File: config.mk
export PLATFORM = ihp-sg13g2
export DESIGN_NAME = gmp_ds_gen_multi
export DESIGN_NICKNAME = d
export VERILOG_FILES = /design/src/rtl/gmp_pkg.sv /design/src/rtl/gmp_lane_chain.sv /design/src/rtl/gmp_ds_gen_multi.sv
export SDC_FILE = /design/constraint.sdc
export NUM_CORES = 1
export LEC_CHECK = 0
export BUFFER_PORTS_ARGS = -buffer_cell sg13g2_buf_2
export CAP_MARGIN = 0
export CORE_MARGIN = 17
export CORE_UTILIZATION = 55
export CTS_BUF_LIST = sg13g2_buf_4 sg13g2_buf_8
export DETAILED_ROUTE_END_ITERATION = 12
export GPL_TIMING_DRIVEN = 0
export HOLD_SLACK_MARGIN = 0.1
export PLACE_DENSITY_LB_ADDON = 0.25
export SLEW_MARGIN = 20
export SYNTH_ARGS = -nofsm -noshare
export SYNTH_HDL_FRONTEND = slang
export SYNTH_SLANG_ARGS = --single-unit
File: constraint.sdc
create_clock -name clk -period 10.05 [get_ports clk]
set_input_delay 1.005 -clock clk [delete_from_list [all_inputs] [get_ports clk]]
set_output_delay 1.005 -clock clk [all_outputs]
set_load 0.005 [all_outputs]
File: src/rtl/gmp_pkg.sv
// Shared types and helpers for the GMP data/stuff decision generator.
// Holds the FSM state type, the default widths and the residue step.
package gmp_pkg;

    // Default width of pm/cm and of the residue (one extra bit so that
    // r + cm never overflows before the conditional subtract).
    localparam int GMP_MPT_W = 8;
    localparam int GMP_RES_W = GMP_MPT_W + 1;

    typedef enum logic {
        IDLE = 1'b0,
        RUN  = 1'b1
    } gmp_state_t;

    // One step of the residue recurrence: (r + cm) mod pm.
    // Valid as long as r < pm and cm <= pm, so a single subtract is enough.
    function automatic logic [31:0] gmp_step(input logic [31:0] r,
                                             input logic [31:0] cm,
                                             input logic [31:0] pm);
        logic [31:0] s;
        s = r + cm;
        return (s >= pm) ? (s - pm) : s;
    endfunction

endpackage

File: src/rtl/gmp_lane_chain.sv
// Combinational residue chain for LANES consecutive payload positions.
// Lane k covers position pos+k+1; it carries data when its residue is
// below cm and the position lies inside the frame.
module gmp_lane_chain
    import gmp_pkg::*;
#(
    parameter int MPT_W = GMP_MPT_W,
    parameter int LANES = 4
) (
    input  logic [MPT_W:0]   r_in,
    input  logic [MPT_W:0]   pos,
    input  logic [MPT_W-1:0] pm,
    input  logic [MPT_W-1:0] cm,
    output logic [LANES-1:0] ds,
    output logic [LANES-1:0] lane_mask,
    output logic [MPT_W:0]   r_out
);

    localparam int RES_W = MPT_W + 1;

    logic [RES_W-1:0] acc;
    logic [RES_W-1:0] p;

    // Walk the residue lane by lane and classify each position.
    always_comb begin
        acc       = r_in;
        p         = '0;
        ds        = '0;
        lane_mask = '0;
        for (int k = 0; k < LANES; k++) begin
            acc          = RES_W'(gmp_step(32'(acc), 32'(cm), 32'(pm)));
            p            = pos + RES_W'(k + 1);
            lane_mask[k] = (p <= {1'b0, pm});
            ds[k]        = (acc < {1'b0, cm}) && lane_mask[k];
        end
        r_out = acc;
    end

endmodule

File: src/rtl/gmp_ds_gen_multi.sv
// Multi-lane GMP data/stuff generator.
// On each requested beat it emits LANES decisions (lane 0 earliest), a
// mask of lanes that hold real positions, frame start/end markers, and
// pulses for SOF protocol errors and illegal frame parameters.
// Optional build macro GMP_DS_CNT_EN adds a per-frame data counter
// (data_cnt) and a pulse (err_cnt) when the frame total differs from cm.
module gmp_ds_gen_multi
    import gmp_pkg::*;
#(
    parameter int MPT_W = GMP_MPT_W,
    parameter int LANES = 4
) (
    input  logic             clk,
    input  logic             rst_n,
    input  logic [MPT_W-1:0] pm,
    input  logic [MPT_W-1:0] cm,
    input  logic             sof,
    input  logic             valid_in,
    output logic             sof_out,
    output logic             valid_out,
    output logic [LANES-1:0] ds,
    output logic [LANES-1:0] lane_mask,
    output logic             eof_out,
    output logic             err_sof_early,
    output logic             err_sof_late,
    output logic             err_param
`ifdef GMP_DS_CNT_EN
    ,
    output logic [MPT_W-1:0] data_cnt,
    output logic             err_cnt
`endif
);

    localparam int RES_W = MPT_W + (GMP_RES_W - GMP_MPT_W);
    localparam logic [RES_W-1:0] LANES_R = RES_W'(LANES);

    gmp_state_t state_q, state_n;

    logic [RES_W-1:0] r_q, r_n;
    logic [RES_W-1:0] pos_q, pos_n;
    logic [RES_W-1:0] pos_adv;
    logic [MPT_W-1:0] pm_q, pm_n;
    logic [MPT_W-1:0] cm_q, cm_n;

    logic             sof_out_n, valid_out_n, eof_out_n;
    logic             err_early_n, err_late_n, err_param_n;
    logic [LANES-1:0] ds_n, mask_n;

    logic [LANES-1:0] ds_c, mask_c;
    logic [RES_W-1:0] r_c;
    logic             param_bad;
    logic             beat_last;

`ifdef GMP_DS_CNT_EN
    logic [MPT_W-1:0] cnt_n;
    logic [MPT_W-1:0] beat_pop;
    logic             err_cnt_n;
`endif

    gmp_lane_chain #(
        .MPT_W (MPT_W),
        .LANES (LANES)
    ) u_chain (
        .r_in      (r_q),
        .pos       (pos_q),
        .pm        (pm_q),
        .cm        (cm_q),
        .ds        (ds_c),
        .lane_mask (mask_c),
        .r_out     (r_c)
    );

    // Frame-parameter legality and end-of-frame detection for this beat.
    always_comb begin
        param_bad = (pm == '0) || (cm > pm);
        pos_adv   = pos_q + LANES_R;
        beat_last = (pos_adv >= {1'b0, pm_q});
    end

`ifdef GMP_DS_CNT_EN
    // Number of data lanes in the beat being produced.
    always_comb begin
        beat_pop = '0;
        for (int k = 0; k < LANES; k++) begin
            beat_pop = beat_pop + MPT_W'(ds_c[k]);
        end
    end
`endif

    // Next-state and next-output decode for the IDLE/RUN controller.
    always_comb begin
        state_n     = state_q;
        r_n         = r_q;
        pos_n       = pos_q;
        pm_n        = pm_q;
        cm_n        = cm_q;
        sof_out_n   = 1'b0;
        valid_out_n = 1'b0;
        eof_out_n   = 1'b0;
        err_early_n = 1'b0;
        err_late_n  = 1'b0;
        err_param_n = 1'b0;
        ds_n        = ds;
        mask_n      = lane_mask;
`ifdef GMP_DS_CNT_EN
        cnt_n       = data_cnt;
        err_cnt_n   = 1'b0;
`endif

        if (sof) begin
            // A parameter beat restarts the frame from either state; any
            // valid_in presented alongside it is deliberately dropped.
            err_early_n = (state_q == RUN);
            pm_n        = pm;
            cm_n        = cm;
            r_n         = '0;
            pos_n       = '0;
`ifdef GMP_DS_CNT_EN
            cnt_n       = '0;
`endif
            if (param_bad) begin
                err_param_n = 1'b1;
                state_n     = IDLE;
            end else begin
                state_n     = RUN;
            end
        end else if (valid_in) begin
            if (state_q == IDLE) begin
                err_late_n = 1'b1;
            end else begin
                valid_out_n = 1'b1;
                sof_out_n   = (pos_q == '0);
                ds_n        = ds_c;
                mask_n      = mask_c;
                r_n         = r_c;
                pos_n       = pos_adv;
`ifdef GMP_DS_CNT_EN
                cnt_n       = data_cnt + beat_pop;
`endif
                if (beat_last) begin
                    eof_out_n = 1'b1;
                    state_n   = IDLE;
`ifdef GMP_DS_CNT_EN
                    err_cnt_n = (cnt_n != cm_q);
`endif
                end
            end
        end
    end

    // State, frame context and registered outputs; reset clears everything.
    always_ff @(posedge clk or negedge rst_n) begin
        if (!rst_n) begin
            state_q       <= IDLE;
            r_q           <= '0;
            pos_q         <= '0;
            pm_q          <= '0;
            cm_q          <= '0;
            sof_out       <= 1'b0;
            valid_out     <= 1'b0;
            eof_out       <= 1'b0;
            err_sof_early <= 1'b0;
            err_sof_late  <= 1'b0;
            err_param     <= 1'b0;
            ds            <= '0;
            lane_mask     <= '0;
`ifdef GMP_DS_CNT_EN
            data_cnt      <= '0;
            err_cnt       <= 1'b0;
`endif
        end else begin
            state_q       <= state_n;
            r_q           <= r_n;
            pos_q         <= pos_n;
            pm_q          <= pm_n;
            cm_q          <= cm_n;
            sof_out       <= sof_out_n;
            valid_out     <= valid_out_n;
            eof_out       <= eof_out_n;
            err_sof_early <= err_early_n;
            err_sof_late  <= err_late_n;
            err_param     <= err_param_n;
            ds            <= ds_n;
            lane_mask     <= mask_n;
`ifdef GMP_DS_CNT_EN
            data_cnt      <= cnt_n;
            err_cnt       <= err_cnt_n;
`endif
        end
    end

endmodule
Word-level counts from Yosys, hierarchy flattened
Cells that the tools add are included.

Register bits after elaboration: 49. Bits of input ports: 20. Output and inout bits: 14. Logic and storage cells: 82.

Add/subtract/negate cells: 12. Magnitude comparators: 14. Mux-type cells: 31. Bitwise logic cells: 1. Reductions and logical operators: 11.

Operators by type and width (count): 9-bit 2-to-1 mux (10); 9-bit by 8-bit adder with 10-bit output (4); 10-bit by 8-bit greater-or-equal comparator with 1-bit output (4); 9-bit by 8-bit less-or-equal comparator with 1-bit output (4); 9-bit by 8-bit less-than comparator with 1-bit output (4); 9-bit by 8-bit subtractor with 9-bit output (4); 1-bit 2-to-1 mux (21); 9-bit by 2-bit adder with 9-bit output (second input constant) (2); 9-bit by 1-bit adder with 9-bit output (second input constant) (1); 9-bit by 3-bit adder with 9-bit output (second input constant) (1); 9-bit by 8-bit greater-or-equal comparator with 1-bit output (1); 9-bit zero test (1); 8-bit greater-than comparator (1); 8-bit zero test (1); 1-bit logical AND (4); 2-bit nonzero test (2); 3-bit AND reduction (1); 2-bit AND reduction (1); 1-bit logical OR (1); 1-bit inverter (1).

Depth between registers and ports, before layout
Gate-level depths: netlist of run 1.

Depth after elaboration: 15. Gate-level depth with buffers: 56.

Hierarchy
A second synthesis of run 1 with hierarchy kept.

Cells, all modules: 1491. Area, all modules: 16963.6 um^2.

By module, submodules not included: gmp_lane_chain (times used 1, cells an instance 1257, area each 12721.6 um^2, seq. area each 0.0 um^2); gmp_ds_gen_multi (times used 1, cells an instance 234, area each 4242.0 um^2, seq. area each 2302.5 um^2).

Worst setup path before layout of run 1
Ideal clock, no wire load.

Path type: reg2reg. Start: register r_q[1]. End: register ds[3]. Library setup time: 122 ps. Data arrival time: 7081 ps. Slack: 2848 ps. Cell stages (with the launch flop): 51. Period minus slack after synthesis: 7202 ps. Path through: dfrbpq_1 > buf_8 > a22oi_1 > o21ai_1 > nand3_1 > buf_4 > a21o_1 > xnor2_1 > mux2_1 > nor3_1 > a21oi_2 > a221oi_1 > nor4_2 > nor4_2 > mux2_1 > buf_8 > a221oi_1 > or4_1 > (+15 left out) > a221oi_1 > xnor2_1 > o21ai_1 > buf_4 > and4_1 > a221oi_1 > a21o_1 > buf_4 > a221oi_1 > and4_1 > buf_2 > nor4_1 > or4_1 > a221oi_1 > nor2_1 > or4_1 > a221oi_1 > nand3b_1.

Longest elaborated chain between the ends: 14. Elaborated cells on any way between the ends: 18. Classes of those cells: add/sub (8); order compare (5); mux (4); reduce/logical (1).

Ends and longest elaborated chain: start: declaration (RTL line gmp_ds_gen_multi.sv:39) `logic [RES_W-1:0] r_q, r_n;`; start signal: assignment (RTL line gmp_ds_gen_multi.sv:173) `r_q <= r_n;`; 9-bit by 8-bit adder with 10-bit output (*) (RTL line gmp_pkg.sv:21) `s = r + cm;`; 9-bit by 8-bit subtractor with 9-bit output / 10-bit by 8-bit greater-or-equal comparator with 1-bit output (equally long branches) (RTL line gmp_pkg.sv:22) `return (s >= pm) ? (s - pm) : s;`; 9-bit 2-to-1 mux (*) (RTL line gmp_pkg.sv:22); 9-bit by 8-bit adder with 10-bit output (*) (RTL line gmp_pkg.sv:21); 9-bit by 8-bit subtractor with 9-bit output / 10-bit by 8-bit greater-or-equal comparator with 1-bit output (equally long branches) (RTL line gmp_pkg.sv:22); 9-bit 2-to-1 mux (*) (RTL line gmp_pkg.sv:22); 9-bit by 8-bit adder with 10-bit output (*) (RTL line gmp_pkg.sv:21); 9-bit by 8-bit subtractor with 9-bit output / 10-bit by 8-bit greater-or-equal comparator with 1-bit output (equally long branches) (RTL line gmp_pkg.sv:22); 9-bit 2-to-1 mux (*) (RTL line gmp_pkg.sv:22); 9-bit by 8-bit adder with 10-bit output (*) (RTL line gmp_pkg.sv:21); 9-bit by 8-bit subtractor with 9-bit output / 10-bit by 8-bit greater-or-equal comparator with 1-bit output (equally long branches) (RTL line gmp_pkg.sv:22); 9-bit 2-to-1 mux (*) (RTL line gmp_pkg.sv:22); 9-bit by 8-bit less-than comparator with 1-bit output (*) (RTL line gmp_lane_chain.sv:34) `ds[k] = (acc < {1'b0, cm}) && lane_mask[k];`; 1-bit logical AND (*) (RTL line gmp_lane_chain.sv:34); end signal: assignment (RTL line gmp_ds_gen_multi.sv:183) `ds <= ds_n;`; end: declaration (RTL line gmp_ds_gen_multi.sv:21) `output logic [LANES-1:0] ds,`.

Mark *: on every way between the ends. The rest lies on a longest branch, timed or not. A chain may end at the register's enable or synchronous reset.

Final worst setup path of run 1
Start: register r_q[2]. End: register ds[3].

The elaborated chain is that of the path after synthesis.

==> results of run 1 <==
path summary, 6_finish.rpt:
check | from | endpoint | slack [ps] | cells past startpoint
max reg2reg | r_q[2]$_DFFE_PN0P_ | ds[3]$_DFFE_PN0P_ | 620 | 54
min reg2reg | state_q$_DFFE_PN0P_ | err_sof_late$_DFF_PN0_ | 290 | 1
max in group asynchronous | rst_n | pos_q[4]$_DFFE_PN0P_ | 8300 | 4
max | r_q[2]$_DFFE_PN0P_ | ds[3]$_DFFE_PN0P_ | 620 | 54
min | state_q$_DFFE_PN0P_ | err_sof_late$_DFF_PN0_ | 290 | 1
min in group asynchronous | rst_n | pm_q[7]$_DFFE_PN0P_ | 1180 | 2
kinds of logic (layout without fill, tap and decap cells):
group,count (synthesis),after routing,synth area share
buffers and inverters,153,272,0.08299
flip-flops,47,47,0.1591
multiplexers,22,22,0.02909
AND/OR/NAND/NOR,627,627,0.3879
XOR/XNOR,92,92,0.09227
AO/OA/AOI/OAI,346,346,0.2487
cell type report:
cell class	instances	share of cell area
Multi-Input combinational cell	1087	0.7058
Sequential cell	47	0.1481
Buffer	102	0.05940
Timing Repair Buffer	109	0.05485
Inverter	51	0.01786
Clock buffer	9	0.01365
Clock inverter	1	0.0003501
metal layers:
metal	up-vias	global-route usage	wire, um
Metal3	594	0.2171	17760
Metal2	4614	0.3241	18070
Metal1	4811	-	-
Metal4	9	0.01276	3986
Metal5	-	0.0008121	133
worst reg2reg max path, delay by kind of cell, from the launching register on:
family	cells	stage delay, ps
DFF	1	170
buffers and inverters	13	1760
muxes	2	480
and+or+nand+nor	14	2240
xor gates and xnor gates	3	510
AOI/OAI and AO/OA	22	4140
synthesized netlist by cell type (all sizes together):
cell,count
or2,17
nand2,165
nand4,30
nor2b,13
a21oi,108
mux4,1
a22oi,22
and2,41
a221oi,45
o21ai,132
nand3,72
mux2,21
nor4,27
nor2,144
buf,102
and4,7
or4,14
and3,10
nor3,42
nand3b,8
or3,15
inv,51
xnor2,74
a21o,39
xor2,18
nand2b,22
dfrbpq,47
repair_timing:
item	in CTS	in global routing
resized for setup	0	1
endpoints found under the setup margin	0	1
setup buffers	0	4
cells in the final DEF (no fill, tap or decap):
master,n
a21o_1,38
a21o_2,1
a21oi_1,102
a21oi_2,6
a221oi_1,45
a22oi_1,22
and2_1,41
and3_1,10
and4_1,7
buf_1,139
buf_2,61
buf_4,5
buf_8,15
dfrbpq_1,47
inv_1,52
mux2_1,20
mux2_2,1
mux4_1,1
nand2_1,161
nand2_2,4
nand2b_1,22
nand3_1,72
nand3b_1,8
nand4_1,30
nor2_1,142
nor2_2,2
nor2b_1,11
nor2b_2,2
nor3_1,37
nor3_2,5
nor4_1,19
nor4_2,8
o21ai_1,132
or2_1,17
or3_1,15
or4_1,14
xnor2_1,74
xor2_1,18
registers in the layout, indices dropped and copies added, names as in the netlist, 4 cells and up:
signal,flops
pm_q,8
r_q,9
cm_q,8
pos_q,7
ds,4
lane_mask,4
per-stage QoR:
step                      worst slack [ps]    util  cell area, um2  hold WS, ps
final                                617.6  0.6054           15550        294.6
after global routing                 37.93  0.6054           15550        303.9
after CTS                            694.1  0.6040           15510        297.1
after detailed placement             744.4  0.5955           15290        293.0
after global placement                1532  0.5749           14760        275.4
after floorplan                       2848       -           14470        265.7
==> summary.md, run 1 <==
| Metric | Value |
|---|---|
| Status | `complete, no violations` |
| Final min period | `9432 ps` |
| Core ar. | `25,680 um2` |
| Distinct cell type count after synthesis | `38` |
| Multi-input gate area | `10,970 um2` |
| CP Class | `reg -> reg` |
| Number of CTS-inserted buffers | `9` |
| Post-synthesis sequential area ratio | `0.1591` |
| Placed cells | `1,392` |
| Clock Latency Late Sink | `180 ps` |
| Worst rel slew slack | `0.8111` |
| Initial antenna violation count | `0` |
| Crit path DAT | `9490 ps` |
| Final non-filler cell total | `1,406` |
| First-pass GRT wire length | `61.47 mm` |
| Critical Path RT | `10,100 ps` |
| Top cell by count, worst path | `a221oi_1` |
| Syn Area/Cell | `11.25 um2` |
| Area share of the largest cell type after synthesis | `0.1591` |
| CP Capture Type | `flop` |
| Setup-failing EPs final | `0` |
| Die area | `38,500 um2` |
| CP max stage cell | `a221oi_1` |
| DP HPWL | `32.89 mm` |
| Clock root cell | `buf_8` |
| Final WL | `39.95 mm` |
| Row Count | `42` |
| Grt ovf | `0` |
| DR vias/cell | `7.132` |
| DRC Markers | `0` |
| WL/cell | `28.41 um` |
| # fillers | `1,549` |
| Leading area contributor after synthesis | `dfrbpq_1` |
| Vias | `10,030` |
| CTS max path bufs | `2` |
| Tap Count | `0` |
| Mapped Cells | `1,287` |
| Synth warn | `1` |
| Register area | `2302 um2` |
| RSZ-0062 raised after global routing | `false` |
| Area grow syn2layout | `7.421%` |
| CTS H-tree depth | `3` |
| Synthesized area | `14,470 um2` |
| Starting density of the core | `0.5636` |
| CP Max Fanout | `8` |
| Ports | `34` |
| Drt first pass iters | `5` |
| Hold Fails Final Rpt | `0` |
| Share of cells above drive strength 1 | `0.07824` |
| Vias in the first global route | `9,347` |
| Pin count of the biggest net entering global routing | `9` |
| Final Wtd Congestion | `0.5081` |
| Max Fclk | `0.1060 GHz` |
| Startpoint Class | `flop` |
| CTS tree | `done` |
| Slew @ Worst Pin | `473.7 ps` |
| Post-route clock period utilization | `0.9385` |
| CP delay by family, top | `compound AO/OA/AOI/OAI gates` |
| Post-CTS Hold Buffers | `0` |
| Synthesized flop and latch total | `47` |
| Diode count | `0` |
| Max-fanout violation count | `0` |
| Worst Skew | `4.602 ps` |
| Largest cells by area after synthesis | `dfrbpq_1, o21ai_1, nand2_1, xnor2_1, nor2_1` |
| IO buf count | `32` |
| Post-layout net count | `1,427` |
| Routed Antenna Nets | `0` |
| Die Span X | `196.2 um` |
| Synthesized Nets | `1,307` |
| Die outline height | `196.2 um` |
| Setup TNS | `0 ps` |
| Initial DRC Count | `939` |
| Worst Hold Class | `reg -> reg` |
| Tot GR Track Use | `0.1354` |
| Max capacitance violation total | `0` |
| Slew Viols, Final | `0` |
| Reg clk slew, reported paths | `30 ps` |
| Slowest stage delay, CP | `310 ps` |
| Sink Count | `47` |
| WP buf/inv | `13` |
Power of run 1 is left out: the tool's default activity adds up to more than one toggle a clock period on the data nets, which glitch-free logic cannot reach.
==> run 2: changes to the inputs <==
--- a/config.mk
+++ b/config.mk
@@ -5,6 +5,7 @@
 export SDC_FILE = /design/constraint.sdc
 export NUM_CORES = 1
 export LEC_CHECK = 0
+export ABC_AREA = 1
 export BUFFER_PORTS_ARGS = -buffer_cell sg13g2_buf_2
 export CAP_MARGIN = 0
 export CORE_MARGIN = 17
==> summary.md, run 2 <==
| Metric | Value |
|---|---|
| Slowest stage delay, CP | `230 ps` |
| Synth warn | `1` |
| Synthesized flop and latch total | `47` |
| Number of CTS-inserted buffers | `9` |
| Area share of the largest cell type after synthesis | `0.2317` |
| Syn Area/Cell | `11.14 um2` |
| Synthesized Nets | `912` |
| Most common cell after layout, fill and taps aside | `nand2_1` |
| CTS tree | `done` |
| Synthesized area | `9937 um2` |
| CTS-repair resized insts | `0` |
| Final Wtd Congestion | `0.5029` |
| Setup-failing EPs final | `0` |
| Diode count | `0` |
| Tap Count | `0` |
| Final WL | `19.80 mm` |
| Slew Viols, Final | `0` |
| WL/cell | `20.43 um` |
| CTS max path bufs | `2` |
| Worst rel slew slack | `0.8602` |
| DR vias/cell | `5.644` |
| Core ar. | `17,720 um2` |
| Leading area contributor after synthesis | `dfrbpq_1` |
| Largest registers | `r_q x9, cm_q x8, pm_q x8` |
| Die outline height | `168.4 um` |
| Starting density of the core | `0.5609` |
| CP delay by family, top | `simple AND/OR/NAND/NOR gates` |
| Most frequent cells in the layout | `nand2_1, nand2_2, inv_1` |
| Setup TNS | `0 ps` |
| Vias in the first global route | `5,235` |
| IO buf count | `33` |
| Post-route clock period utilization | `0.8002` |
| Sink Count | `47` |
| Clock Latency Late Sink | `230 ps` |
| Post-synth top flop | `dfrbpq_1` |
| Distinct cell type count after synthesis | `33` |
| RSZ-0062 raised after global routing | `false` |
| Crit path DAT | `8160 ps` |
| Tot GR Track Use | `0.09693` |
| Worst Hold Class | `reg -> reg` |
| Max Fclk | `0.1243 GHz` |
| Worst Skew | `9.967 ps` |
| Share of cells above drive strength 1 | `0.1930` |
| Ports | `34` |
| Area grow syn2layout | `6.865%` |
| Critical Path RT | `10,170 ps` |
| Largest register FFs | `9` |
| Max-fanout violation count | `0` |
| Routed Antenna Nets | `0` |
| Die Span X | `168.4 um` |
| Initial DRC Count | `318` |
| Clock root cell | `buf_4` |
| Row Count | `35` |
| Slew @ Worst Pin | `350.7 ps` |
| Final min period | `8042 ps` |
| Synth top cells by count | `nand2_1, nand2_2, inv_1` |
| Die area | `28,360 um2` |
| CP Capture Type | `flop` |
| Reg clk slew, reported paths | `50 ps` |
| Pin count of the biggest net entering global routing | `9` |
| Mapped Cells | `892` |
| Worst hold slack | `301.4 ps` |
| Status | `complete, no violations` |
| Max capacitance violation total | `0` |
| DRC Markers | `0` |
| Post-layout net count | `990` |
| CTS H-tree depth | `3` |
| Startpoint Class | `flop` |
| DP HPWL | `16.95 mm` |
| Initial antenna violation count | `0` |
| Most flop-heavy register | `r_q` |
| Grt ovf | `0` |
| First-pass GRT wire length | `31.95 mm` |
| WP buf/inv | `12` |
| CP max stage cell | `o21ai_1` |
| CP Class | `reg -> reg` |
| Postcts setup bufs | `0` |
| Count leader, synth | `nand2_1` |
| Drt first pass iters | `5` |
| Largest cells by area after synthesis | `dfrbpq_1, nand2_1, nand2_2, nand3_1, o21ai_1` |
| Hold Fails Final Rpt | `0` |
| CP Max Fanout | `8` |
| Post-CTS Hold Buffers | `0` |
| Post-synthesis sequential area ratio | `0.2317` |
| Top cell by count, worst path | `nand2_2` |
| # fillers | `1,082` |
| Vias | `5,469` |
-- run 2: kinds of logic after synthesis --
| group | synth area share |
|---|---|
| buffers and inverters | 0.1068 |
| AND/OR/NAND/NOR | 0.4638 |
| AO/OA/AOI/OAI | 0.1112 |
| flip-flops | 0.2317 |
| multiplexers | 0.001826 |
| XOR/XNOR | 0.08472 |
-- run 2: layout make-up --
type                    instances  area [um2]  area share
repair buffers                 67       546.1     0.05143
inverters                     107       660.4     0.06219
flip-flops and latches         47        2302      0.2168
clock inverters                 1       5.443   0.0005126
multi-input cells             710        6574      0.6190
clock buffers                   9       130.6     0.01230
plain buffers                  28       401.0     0.03776
-- run 2: path summary, 6_finish.rpt --
path / startpoint / end / slack, ps / depth (start not counted)
worst max-delay path: cm_q[0]$_DFFE_PN0P_ / ds[3]$_DFFE_PN0P_ / 2010 / 85
worst min-delay path: ds[1]$_DFFE_PN0P_ / ds[1]$_DFFE_PN0P_ / 300 / 2
worst max register to register: cm_q[0]$_DFFE_PN0P_ / ds[3]$_DFFE_PN0P_ / 2010 / 85
worst min register to register: ds[1]$_DFFE_PN0P_ / ds[1]$_DFFE_PN0P_ / 300 / 2
max in group asynchronous: rst_n / err_param$_DFF_PN0_ / 8330 / 4
min in group asynchronous: rst_n / r_q[0]$_DFFE_PN0P_ / 1150 / 2
-- run 2: stage by stage --
stage,setup WS (ps),area (um2),cells,utilization
finish,2008,10620,969,0.5994
global route,1030,10620,969,0.5994
CTS,1990,10620,969,0.5994
detailed placement,2018,10480,959,0.5917
global placement,3100,10240,925,0.5778
floorplan,4099,9937,892,-
-- run 2: worst reg2reg max path, delay by kind of cell, from the launching register on --
family / cells / stage delay, ps
buf+inv: 12 / 1420
simple gates: 60 / 4360
compound gates: 9 / 1410
xor+xnor: 4 / 530
flops: 1 / 200
-- run 2: layer usage --
metal | up-vias | track usage | wire length [um]
Metal1 | 3029 | - | -
Metal4 | 0 | 0.001286 | 721
Metal2 | 2332 | 0.2516 | 10640
Metal3 | 108 | 0.1472 | 8437
Metal5 | - | 0 | 0
Power of run 2 is left out for the same reason.
==> run 3: changes to the inputs <==
==> constraint.sdc (replaced) <==
create_clock -name clk -period 6.65 [get_ports clk]
set_input_delay 0.665 -clock clk [delete_from_list [all_inputs] [get_ports clk]]
set_output_delay 0.665 -clock clk [all_outputs]
set_load 0.005 [all_outputs]
==> summary.md, run 3 (synthesis gave the netlist of run 2 again) <==
| Metric | Value |
|---|---|
| Status | `complete, but fails checks` |
| Failing checks | `setup timing` |
| Drt first pass iters | `5` |
| CP Max Fanout | `8` |
| Vias | `7,284` |
| DRC Markers | `0` |
| Die Span X | `168.4 um` |
| Most frequent cells in the layout | `buf_1, nand2_1, nand2_2` |
| Final Util | `0.7345` |
| Metal3 WL | `10.33 mm` |
| Slew @ Worst Pin | `357.6 ps` |
| Worst rel slew slack | `0.8574` |
| Final Wtd Congestion | `0.5029` |
| Initial DRC Count | `732` |
| Max Fclk | `0.1344 GHz` |
| Post-route cell area | `13,010 um2` |
| Metal2 WL | `13.71 mm` |
| Top cell by count, worst path | `buf_1` |
| Ports | `34` |
| Number of CTS-inserted buffers | `9` |
| Worst Setup Slack, final | `-789.3 ps` |
| Placed Instance Area | `10,480 um2` |
| R2R Path Start | `cm_q[1]$_DFFE_PN0P_` |
| Slew Viols, Final | `0` |
| DR vias/cell | `5.980` |
| Area grow syn2layout | `30.95%` |
| Worst hold slack | `302.8 ps` |
| Max capacitance violation total | `0` |
| CP Capture Type | `flop` |
| DR WL Metal4 | `4.198 mm` |
| Core ar. | `17,720 um2` |
| Hold_sp | `state_q$_DFFE_PN0P_` |
| Register area | `2306 um2` |
| CTS H-tree depth | `3` |
| Critical Path RT | `6750 ps` |
| Share of cells above drive strength 1 | `0.2356` |
| Most common cell after layout, fill and taps aside | `buf_1` |
| Initial antenna violation count | `0` |
| Sink Count | `47` |
| Placed cells | `959` |
| Routed Antenna Nets | `0` |
| Diode count | `0` |
| CP Class | `reg -> reg` |
| # fillers | `842` |
| Worst hold path cell count | `1` |
| Setup-failing EPs final | `11` |
| Crit path DAT | `7540 ps` |
| Tot GR Track Use | `0.1212` |
| Max layer used | `Metal5` |
| Post-layout net count | `1,239` |
| Reg clk slew, reported paths | `60 ps` |
| Most flop-heavy register | `r_q` |
| Largest register FFs | `9` |
| DP HPWL | `16.95 mm` |
| Vias in the first global route | `6,259` |
| RSZ-0062 raised after global routing | `true` |
| Post-CTS Hold Buffers | `0` |
| Slowest stage delay, CP | `200 ps` |
| Worst r2r path cells | `93` |
| Pin count of the biggest net entering global routing | `9` |
| WL/cell | `23.21 um` |
| Startpoint Class | `flop` |
| CP startpoint | `cm_q[1]$_DFFE_PN0P_` |
| Post-route clock period utilization | `1.119` |
| Worst Hold Class | `reg -> reg` |
| CTS max path bufs | `2` |
| Multi-input gate area | `6835 um2` |
| Final min period | `7439 ps` |
| Row Count | `35` |
| Max-fanout violation count | `0` |
| CTS tree | `done` |
| Final WL | `28.27 mm` |
| Hold Fails Final Rpt | `0` |
| IO buf count | `33` |
| CP max stage cell | `dfrbpq_2` |
| Final non-filler cell total | `1,218` |
| Clock root cell | `buf_4` |
| Clock Latency Late Sink | `240 ps` |
| Worst Skew | `11.18 ps` |
| Tap Count | `0` |
| Die area | `28,360 um2` |
| Starting density of the core | `0.5609` |
| First-pass GRT wire length | `39.51 mm` |
| Die outline height | `168.4 um` |
| Largest registers | `r_q x9, cm_q x8, pm_q x8` |
| Grt ovf | `0` |
-- run 3: cell types whose count changed in the layout (fill, tap and decap cells not counted), moves of 16 or more --
cell,previous run,this run
nor2_2,5,21
nand2_2,87,123
buf_1,42,262
nor2_1,71,55
nand2_1,206,170
buf_2,35,52
-- run 3: cell type report --
type                       instances  area share
buffer                            27     0.02942
timing repair buffer             317      0.2059
sequential                        47      0.1772
clock inverter                     1   0.0004183
multi-input combinational        710      0.5252
clock buffer                       9     0.01004
inverter                         107     0.05173
-- run 3: critical path, delay by kind of cell, from the launching register on --
family | cells | cell delay, ps
XOR/XNOR | 2 | 320
buffers and inverters | 41 | 3020
AO/OA/AOI/OAI | 7 | 890
AND/OR/NAND/NOR | 43 | 2850
flip-flops | 1 | 200
-- run 3: final timing paths --
| kind | endpoint | slack [ps] |
|---|---|---|
| min in group asynchronous | lane_mask[1]$_DFFE_PN0P_ | 820 |
| setup reg to reg | ds[2]$_DFFE_PN0P_ | -790 |
| max in group asynchronous | err_param$_DFF_PN0_ | 5260 |
| hold / removal | err_sof_late$_DFF_PN0_ | 300 |
| hold reg to reg | err_sof_late$_DFF_PN0_ | 300 |
| setup / recovery | ds[2]$_DFFE_PN0P_ | -790 |
-- run 3: timing repair --
action,CTS,global route
setup buffers,191,87
setup endpoints to repair,10,11
resized for setup,49,72
pin swaps,39,89
-- run 3: per-stage QoR --
step	worst slack, ps	setup TNS [ps]
floorplan	698.6	0
global placement	-299.9	-299.9
detailed placement	-1382	-9338
CTS	-167.1	-422.9
global route	-1356	-11650
finish	-789.3	-5504
-- run 3: per-layer routing --
metal,up-vias,track usage
Metal5,-,0
Metal2,3191,0.3210
Metal1,3526,-
Metal3,549,0.1593
Metal4,18,0.02766
Power of run 3 is left out for the same reason.
